[src/rtl/icache_refill_unit.sv]
// Refill engine for L1 instruction-cache misses: one block-aligned burst read per miss,
// beats assembled in ascending order, and the full block returned with a single write pulse.
module icache_refill_unit #(
   parameter int PC_WIDTH    = 32,
   parameter int CACHE_WIDTH = 256,
   parameter int MEM_WIDTH   = 64,
   parameter int BLK_OFFSET  = 5
) (
   input  logic                   clk,
   input  logic                   reset,
   input  logic                   miss_i,
   input  logic [PC_WIDTH-1:0]    missAddr_i,
   input  logic                   flush_i,
   output logic                   memReqValid_o,
   output logic [PC_WIDTH-1:0]    memReqAddr_o,
   input  logic                   memReqReady_i,
   input  logic                   memRspValid_i,
   input  logic [MEM_WIDTH-1:0]   memRspData_i,
   output logic                   wrEnable_o,
   output logic [PC_WIDTH-1:0]    wrAddr_o,
   output logic [CACHE_WIDTH-1:0] instBlock_o,
   output logic                   busy_o
);

   localparam int BEATS = CACHE_WIDTH / MEM_WIDTH;
   localparam int CNT_W = (BEATS > 1) ? $clog2(BEATS) : 1;
   localparam logic [CNT_W-1:0]    LAST_BEAT = CNT_W'(BEATS - 1);
   localparam logic [PC_WIDTH-1:0] BLK_MASK  = ~((PC_WIDTH'(1) << BLK_OFFSET) - PC_WIDTH'(1));

   typedef enum logic [2:0] {
      S_IDLE  = 3'd0,
      S_REQ   = 3'd1,
      S_RESP  = 3'd2,
      S_WRITE = 3'd3,
      S_HOLD  = 3'd4
   } state_t;

   state_t                  state_r;
   state_t                  state_s;
   logic [PC_WIDTH-1:0]     req_addr_r;
   logic [PC_WIDTH-1:0]     wr_addr_r;
   logic [CNT_W-1:0]        cnt_r;
   logic                    drop_r;
   logic [CACHE_WIDTH-1:0]  asm_r;
   logic [CACHE_WIDTH-1:0]  asm_s;
   logic [CACHE_WIDTH-1:0]  inst_block_r;

   logic capture_s;
   logic accept_s;
   logic beat_s;
   logic last_beat_s;
   logic load_fill_s;

   // A flush seen in REQ withdraws the request in the same cycle, so it can never be accepted.
   assign capture_s   = (state_r == S_IDLE) & miss_i & ~flush_i;
   assign accept_s    = (state_r == S_REQ) & ~flush_i & memReqReady_i;
   assign beat_s      = (state_r == S_RESP) & memRspValid_i;
   assign last_beat_s = beat_s & (cnt_r == LAST_BEAT);
   assign load_fill_s = last_beat_s & ~drop_r & ~flush_i;

   // State register.
   always_ff @(posedge clk) begin
      if (reset) begin
         state_r <= S_IDLE;
      end else begin
         state_r <= state_s;
      end
   end

   // Next-state logic.
   always_comb begin
      state_s = state_r;
      case (state_r)
         S_IDLE: begin
            if (capture_s) begin
               state_s = S_REQ;
            end else begin
               state_s = S_IDLE;
            end
         end
         S_REQ: begin
            if (flush_i) begin
               state_s = S_IDLE;
            end else if (memReqReady_i) begin
               state_s = S_RESP;
            end else begin
               state_s = S_REQ;
            end
         end
         S_RESP: begin
            // The burst is always drained; a pending drop only decides where it ends.
            if (last_beat_s) begin
               state_s = (drop_r | flush_i) ? S_IDLE : S_WRITE;
            end else begin
               state_s = S_RESP;
            end
         end
         S_WRITE: state_s = S_HOLD;
         S_HOLD:  state_s = S_IDLE;
         default: state_s = S_IDLE;
      endcase
   end

   // Output decode from the current state.
   always_comb begin
      memReqValid_o = (state_r == S_REQ) & ~flush_i;
      wrEnable_o    = (state_r == S_WRITE) & ~flush_i;
      busy_o        = (state_r != S_IDLE);
      memReqAddr_o  = req_addr_r;
      wrAddr_o      = wr_addr_r;
      instBlock_o   = inst_block_r;
   end

   // Block under assembly with the current beat merged into its slot.
   always_comb begin
      asm_s = asm_r;
      for (int b = 0; b < BEATS; b++) begin
         if (cnt_r == CNT_W'(b)) begin
            asm_s[b*MEM_WIDTH +: MEM_WIDTH] = memRspData_i;
         end else begin
            asm_s[b*MEM_WIDTH +: MEM_WIDTH] = asm_r[b*MEM_WIDTH +: MEM_WIDTH];
         end
      end
   end

   // Datapath: request address, beat counter, drop flag, assembly buffer and fill outputs.
   always_ff @(posedge clk) begin
      if (reset) begin
         req_addr_r   <= '0;
         wr_addr_r    <= '0;
         cnt_r        <= '0;
         drop_r       <= 1'b0;
         asm_r        <= '0;
         inst_block_r <= '0;
      end else begin
         if (capture_s) begin
            req_addr_r <= missAddr_i & BLK_MASK;
         end
         if (accept_s) begin
            cnt_r  <= '0;
            drop_r <= 1'b0;
         end else if (beat_s) begin
            cnt_r <= cnt_r + CNT_W'(1);
         end
         if ((state_r == S_RESP) && flush_i) begin
            drop_r <= 1'b1;
         end
         if (beat_s) begin
            asm_r <= asm_s;
         end
         // Fill outputs change only when a block is about to be written, so they hold otherwise.
         if (load_fill_s) begin
            wr_addr_r    <= req_addr_r;
            inst_block_r <= asm_s;
         end
      end
   end

endmodule

[config.mk]
export PLATFORM = asap7
export DESIGN_NAME = icache_refill_unit
export DESIGN_NICKNAME = d
export VERILOG_FILES = /design/src/rtl/icache_refill_unit.sv
export SDC_FILE = /design/constraint.sdc
export NUM_CORES = 1
export LEC_CHECK = 0
export BUFFER_PORTS_ARGS = -buffer_cell BUFx2_ASAP7_75t_R
export CAP_MARGIN = 20
export CORE_MARGIN = 1
export CORE_UTILIZATION = 55
export CORNER = TC
export DETAILED_ROUTE_END_ITERATION = 10
export HOLD_SLACK_MARGIN = 6.0
export PLACE_DENSITY = 0.79
export SLEW_MARGIN = 20
export SYNTH_ARGS = -nofsm -noshare
export SYNTH_HDL_FRONTEND = slang
export SYNTH_SLANG_ARGS = --single-unit
[constraint.sdc]
# times in ps, capacitances in fF
create_clock -name clk -period 305 [get_ports clk]
set_clock_uncertainty 20 [all_clocks]
set_input_delay 30.5 -clock clk [delete_from_list [all_inputs] [get_ports clk]]
set_output_delay 30.5 -clock clk [all_outputs]
set_load 1 [all_outputs]
==> impl_results.md, run 1 <==
- Yosys reg bits: 508
- R2R cell count: 5
- Total CTS buffers: 28
- Hold EP: asm_r[69]$_SDFFE_PP0P_
- CTS sink count: about 500
- Clk slew on worst S/H paths: approximately 17 ps
- Post-route design area: 421 sq um
- Most common cell in the netlist: DFFHQNx1
- Seq/Total Area, Yosys: 0.431
- Area grow syn2layout: 22.5%
- Crit-path max FO: between 60 and 70
- First-pass GRT wire length: about 14000 microns
- CTS HTree Levels: 1
- Status: finished, violations left
- Lkg Pwr: around 430 nW
- Core Area: just over 600 sq um
- Vias: 28.3k
- Setup WS post-layout: -9.59 ps
- DR WL M3: roughly 4500 microns
- Post-layout min period: between 300 and 400 ps
- Net Sw Frac: 0.238
- Total Wirelength: a little over 9000 microns
- Achievable Freq: 3.18 GHz
- Gr ovfl total: 0
- Post-Syn Area: 343 sq um
- Die Y: 27.0 microns
- Skew-Pair Late Insertion Delay: 101 ps
- Synth Warn #: 1
- Initial drt markers: 852
- CTS max path bufs: 3
- Sequential share of power: 0.526
- Max rail drop VDD: between 5 and 6 mV
- Top FF cell, synth: DFFHQNx1
- Via-to-Cell Ratio: around 8.2
- Crit share post-route: 1.03
- Placed instance area: ~370 sq um
- Post-DR wirelength/cell: around 2.7 microns
- Max_slew headroom: 0.162
- Critical R2R Capture: asm_r[189]$_SDFFE_PP0P_
- Max cap viols: 0
- Largest net degree at the start of global routing: 130
- Port buffer count: approximately 400
- Crit path kind: flip-flop to flip-flop
- Final setup vio count: 52
- Slew Limit Fails: 0
- Synth cell types: 22
- Initial cell density of the core: 0.554
- Worst Setup Start Kind: flip-flop
- Slew @ Worst Pin: about 270 ps
- Yosys top cell area share: 0.431
- Switching power: a little over 0.9 mW
- Die Width: between 20 and 30 microns
- GRT Util Overall: 0.144
- Post-placement worst setup slack: -5.66 ps
- Multi-input logic area: about 150 sq um
- Syn Inst Count: 2557
- I/O pin cnt: 425
- Synth area leaders: DFFHQNx1 (43%), AOI211x1 (13%), OA211x2 (13%)
- # fillers: 2675
- Row Count: between 90 and 100
- DR pass1 iterations: 6
- Hold path cells: 5
- Power Internal: between 2 and 3 mW
- CP required: 370 ps
- Routed Antenna Nets: 0
- DR top layer: M6
- RSZ-0062 raised after global routing: yes
- Layout cell share with drive strength beyond 1: 0.430
- Failing checks: negative setup slack
- Area leader, netlist: DFFHQNx1
- Synth top cells by count: DFFHQNx1 (508), INVx1 (450), OA211x2 (377), AOI211x1 (257), BUFx2 (255)
- Post-Route Utilization: 0.679
- Gpl congestion: 0.587
- Worst setup EP type: flip-flop
- CTS tree: built
- Final #Nets: about 3.4k
- Vias in the first global route: 25.7k
- Crit Reg-Reg Startpoint: cnt_r[0]$_SDFFE_PP0P_
- R2R setup slack: -10 ps
- HP Start: reset
- Crit path DAT: ~380 ps
- Hold Violations, Final: 0
- M4 WL post-DR: between 1000 and 1500 microns
- Power per cell area: around 9100 mW/mm^2
- N_diodes: 0
- Post-route M2 wirelength: between 3000 and 4000 microns
- Sequential Area: 148 sq um
- Min-Delay Path Class: input pin to flip-flop
- Syn Area/Cell: between 0.1 and 0.15 sq um
- Post-synth ARST share: 0
- Remaining routing DRC violations: 0
- CTS root buffer: BUFx8
- DP HPWL: 5610 microns
- Clock power frac: 0.391
- Comb power frac: 0.082
- Die area: ~730 sq um
flip-flops by register name, indices dropped and copies added, names as in the netlist:
| register | cells |
|---|---|
| memReqAddr_o | 27 |
| state_r | 3 |
| wrAddr_o | 27 |
| drop_r | 1 |
| instBlock_o | 256 |
| asm_r | 192 |
| cnt_r | 2 |
cell families after synthesis:
logic type,count (synthesis),share of synthesized area
other cells,1,0.000127
flops,508,0.431
xor+xnor,1,0.000467
buf+inv,755,0.126
compound gates,764,0.292
simple gates,528,0.150
cells in the final DEF, fill, tap and decap left out, drive strengths merged:
cell     count
AND3        66
BUF       1000
DFFHQN     508
INV        461
CKINVDC      1
OA211      377
NOR2         1
OR4         94
AOI21        1
OR2          2
AOI211     257
AO21       129
NAND2      161
OR3          2
AND4       132
XNOR2        1
OR5         65
TIELO       10
AND2         5
area by class of cell:
class                           instances  area share
Multi-Input combinational cell       1293       0.362
Timing Repair Buffer                  960       0.196
Inverter                              450      0.0471
Tap cell                              184      0.0128
Clock inverter                         12     0.00354
Sequential cell                       508       0.352
Tie cell                               10     0.00104
Clock buffer                           40      0.0257
power by group through the flow:
stage,clock [mW],combinational [mW],sequential (mW)
final,1.50,0.315,2.01
after global routing,1.55,0.326,2.01
after CTS,1.50,0.299,2.02
after detailed placement,0,0.211,2.08
after global placement,0,0.208,2.08
after floorplan,0,0.147,2.08
stage by stage:
step,total power [mW],TNS (ps),hold WS [ps],cells
floorplan,2.23,0,28.5,2566
global placement,2.29,-35.3,38.5,2965
detailed placement,2.30,-151,38.1,2965
CTS,3.81,-4.46,6.66,3429
global route,3.89,-495,9.37,3457
finish,3.82,-276,6.94,3457
worst max-delay path by stage:
stage / slack, ps / cells after the start / from / endpoint
floorplan: 10 / 6 / state_r[1]$_SDFF_PP0_ / state_r[0]$_SDFF_PP0_
global placement: -7 / 6 / state_r[2]$_SDFF_PP0_ / asm_r[154]$_SDFFE_PP0P_
detailed placement: -6 / 6 / state_r[2]$_SDFF_PP0_ / asm_r[153]$_SDFFE_PP0P_
CTS: -2 / 6 / state_r[2]$_SDFF_PP0_ / instBlock_o[24]$_SDFFE_PP0P_
global route: -14 / 5 / state_r[2]$_SDFF_PP0_ / wrEnable_o
finish: -10 / 5 / cnt_r[0]$_SDFFE_PP0P_ / asm_r[189]$_SDFFE_PP0P_
timing repair:
action,in CTS,in global routing
endpoints found under the hold margin,379,0
cloned,1,11
setup buffers,7,17
setup endpoints to repair,120,392
pin swaps,4,74
hold buffers,404,0
gates resized for setup,19,63
worst max-delay path: stages (launching register included):
cell,delay [ps]
DFFHQNx3,83
BUFx6f,38
NAND2x1,23
BUFx10,36
AO21x1,35
OA211x2,26
metal layers:
layer  up-vias  GRT usage
M1       10400          -
M2       15100      0.331
M3        2402      0.295
M4         334     0.0468
M5           2     0.0268
M6           0          0
M7           -          0
No activity file was read; power rests on OpenSTA's default activity.
==> inputs of run 2 (changes only) <==
--- a/config.mk
+++ b/config.mk
@@ -7,12 +7,14 @@
 export LEC_CHECK = 0
 export BUFFER_PORTS_ARGS = -buffer_cell BUFx2_ASAP7_75t_R
 export CAP_MARGIN = 20
-export CORE_MARGIN = 1
-export CORE_UTILIZATION = 55
+export CELL_PAD_IN_SITES_DETAIL_PLACEMENT = 0
+export CELL_PAD_IN_SITES_GLOBAL_PLACEMENT = 1
+export CORE_MARGIN = 0.5
+export CORE_UTILIZATION = 45
 export CORNER = TC
 export DETAILED_ROUTE_END_ITERATION = 10
 export HOLD_SLACK_MARGIN = 6.0
-export PLACE_DENSITY = 0.79
+export PLACE_DENSITY = 0.81
 export SLEW_MARGIN = 20
 export SYNTH_ARGS = -nofsm -noshare
 export SYNTH_HDL_FRONTEND = slang
==> run 2 against run 1 <==
  * The flow still finishes with violations (negative setup slack)
  * Register-to-register slack got worse by 13 ps
  * Worst hold slack better by 5.9 ps
  * Critical endpoint is now instBlock_o[104]$_SDFFE_PP0P_
  * Clock power grew 5%
  * First-iteration DRC count decreased by 10%
  * Flip-flop and latch count stayed put
  * Sequential share of layout area fell by 0.082 points
  * Final cell count grew 1.7%
  * Total power is 2.1% higher
  * Worst setup slack got worse by 13 ps
  * Global-route usage decreased by 1.6 points
  * Wire length up 1.3%
  * Core utilization decreased by 12 points
==> impl_results.md, run 2 (same netlist as run 1, synthesis figures left out) <==
- Status: finished, violations left
- Failing checks: negative setup slack
- Vias in the first global route: 25.4k
- RSZ-0062 raised after global routing: yes
- Final #Nets: between 3k and 4k
- Post-DR wirelength/cell: 2.66 microns
- Setup WS post-layout: -22.9 ps
- Crit share post-route: 1.08
- Layout cell share with drive strength beyond 1: 0.428
- Power per cell area: between 9000 and 10000 mW/mm^2
- Setup TNS: -1127 ps
- Row Count: around 100
- CTS root buffer: BUFx8
- HP Start: memRspData_i[13]
- GRT Util Overall: 0.128
- Achievable Freq: about 3.0 GHz
- Max rail drop VDD: about 4.8 mV
- Lkg Pwr: roughly 430 nW
- Max cap viols: 0
- CP required: 363 ps
- Via-to-Cell Ratio: approximately 8
- Slew @ Worst Pin: 185 ps
- Worst Setup Start Kind: flip-flop
- Vias: between 20k and 30k
- Commonest non-fill, non-tap cells in the layout: BUFx2 (815), DFFHQNx1 (506), INVx1 (445), OA211x2 (377), AOI211x1 (257)
- N_diodes: 0
- CP startpoint: drop_r$_SDFFE_PP0P_
- Die area: 820 sq um
- Crit Reg-Reg Startpoint: drop_r$_SDFFE_PP0P_
- Clk slew on worst S/H paths: 20 ps
- Remaining routing DRC violations: 0
- Commonest non-fill, non-tap cell in the layout: BUFx2
- Total Wirelength: about 9300 microns
- DR pass1 iterations: 4
- Power Internal: 3.00 mW
- Core Area: about 760 sq um
- Gr ovfl total: 0
- Gpl congestion: between 0.5 and 0.6
- Total CTS buffers: 28
- Crit path DAT: 386 ps
- Post-route design area: ~420 sq um
- Routed Antenna Nets: 0
- CTS max path bufs: 3
- Crit path kind: flip-flop to flip-flop
- Post-layout min period: between 300 and 400 ps
- Die Y: between 20 and 30 microns
- Min-Delay Path Class: input pin to flip-flop
- Net Sw Frac: 0.232
- Clock power frac: 0.405
- Initial drt markers: about 770
- Port buffer count: ~400
- I/O pin cnt: roughly 430
- Area grow syn2layout: 22.7%
- Initial cell density of the core: 0.453
- Skew-Pair Late Insertion Delay: 101 ps
- CTS HTree Levels: 1
- Slew Limit Fails: 0
- Crit-path max FO: 46
- First-pass GRT wire length: between 10000 and 15000 microns
- Total Power: 3.91 mW
- Max_slew headroom: 0.420
- Final setup vio count: 145
- Largest net degree at the start of global routing: between 100 and 150
- Switching power: 0.905 mW
- DP HPWL: 5680 microns
- Placed instance area: approximately 370 sq um
- Hold Violations, Final: 0
- CTS sink count: a little over 500
- Worst setup EP type: flip-flop
- Sequential share of power: 0.515
- CTS tree: built
- Die Width: between 20 and 30 microns
- Comb power frac: 0.080
- Max reg flops: approximately 260
==> run 2: changes by cell type in the layout (fill, tap and decap cells not counted), sizes merged <==
cell	previous run	this run
BUF	1000	987
==> run 2: routing by layer <==
metal | wire (microns) | track usage | vias up
M1 | - | - | 10400
M2 | 3450 | 0.302 | 15100
M3 | 4560 | 0.258 | 1991
M4 | 1030 | 0.0364 | 303
M5 | 287 | 0.0239 | 2
M6 | 5 | 0.000773 | 2
M7 | 18 | 0.00217 | -
==> run 2: final timing paths <==
path,slack (ps),cells after the start,end
worst max register to register,-23,5,instBlock_o[104]$_SDFFE_PP0P_
worst min register to register,38,1,instBlock_o[124]$_SDFFE_PP0P_
worst min-delay path,13,6,instBlock_o[205]$_SDFFE_PP0P_
worst max-delay path,-23,5,instBlock_o[104]$_SDFFE_PP0P_
==> run 2: worst max-delay path, stage by stage (launching register included) <==
cell      delay, ps
DFFHQNx1         60
AND2x2           30
BUFx10           27
BUFx24           53
AND4x1           41
AOI211x1         16
==> run 2: per-stage QoR <==
stage / utilization / worst slack (ps) / hold WS [ps] / std cells
after floorplan: - / 9.69 / 28.5 / 2566
after global placement: 0.489 / -3.19 / 38.6 / 3032
after detailed placement: 0.489 / -9.14 / 38.1 / 3032
after CTS: 0.548 / -11.2 / 7.02 / 3497
after global routing: 0.556 / -19.1 / 6.63 / 3516
final: 0.556 / -22.9 / 12.9 / 3516
==> run 2: final cells by class <==
class	count	area, sq um
sequential	508	148
multi-input combinational	1293	152
timing repair buffer	947	80.4
tie	10	0.437
inverter	450	19.8
tap	256	7.46
fill	3583	337
clock inverter	12	1.15
clock buffer	40	12.0
==> run 2: power by group through the flow <==
stage	combinational [mW]	sequential [mW]	clock, mW
after floorplan	0.147	2.08	0
after global placement	0.209	2.08	0
after detailed placement	0.211	2.08	0
after CTS	0.299	2.01	1.59
after global routing	0.324	2.01	1.64
final	0.312	2.01	1.58
==> run 2: what timing repair did <==
item / 4_1_cts / 5_1_grt
setup buffers: 6 / 5
hold endpoints to repair: 366 / 1
gates cloned: 0 / 12
hold buffers: 407 / 1
setup endpoints to repair: 288 / 371
pin swaps: 17 / 44
gates resized for setup: 19 / 63
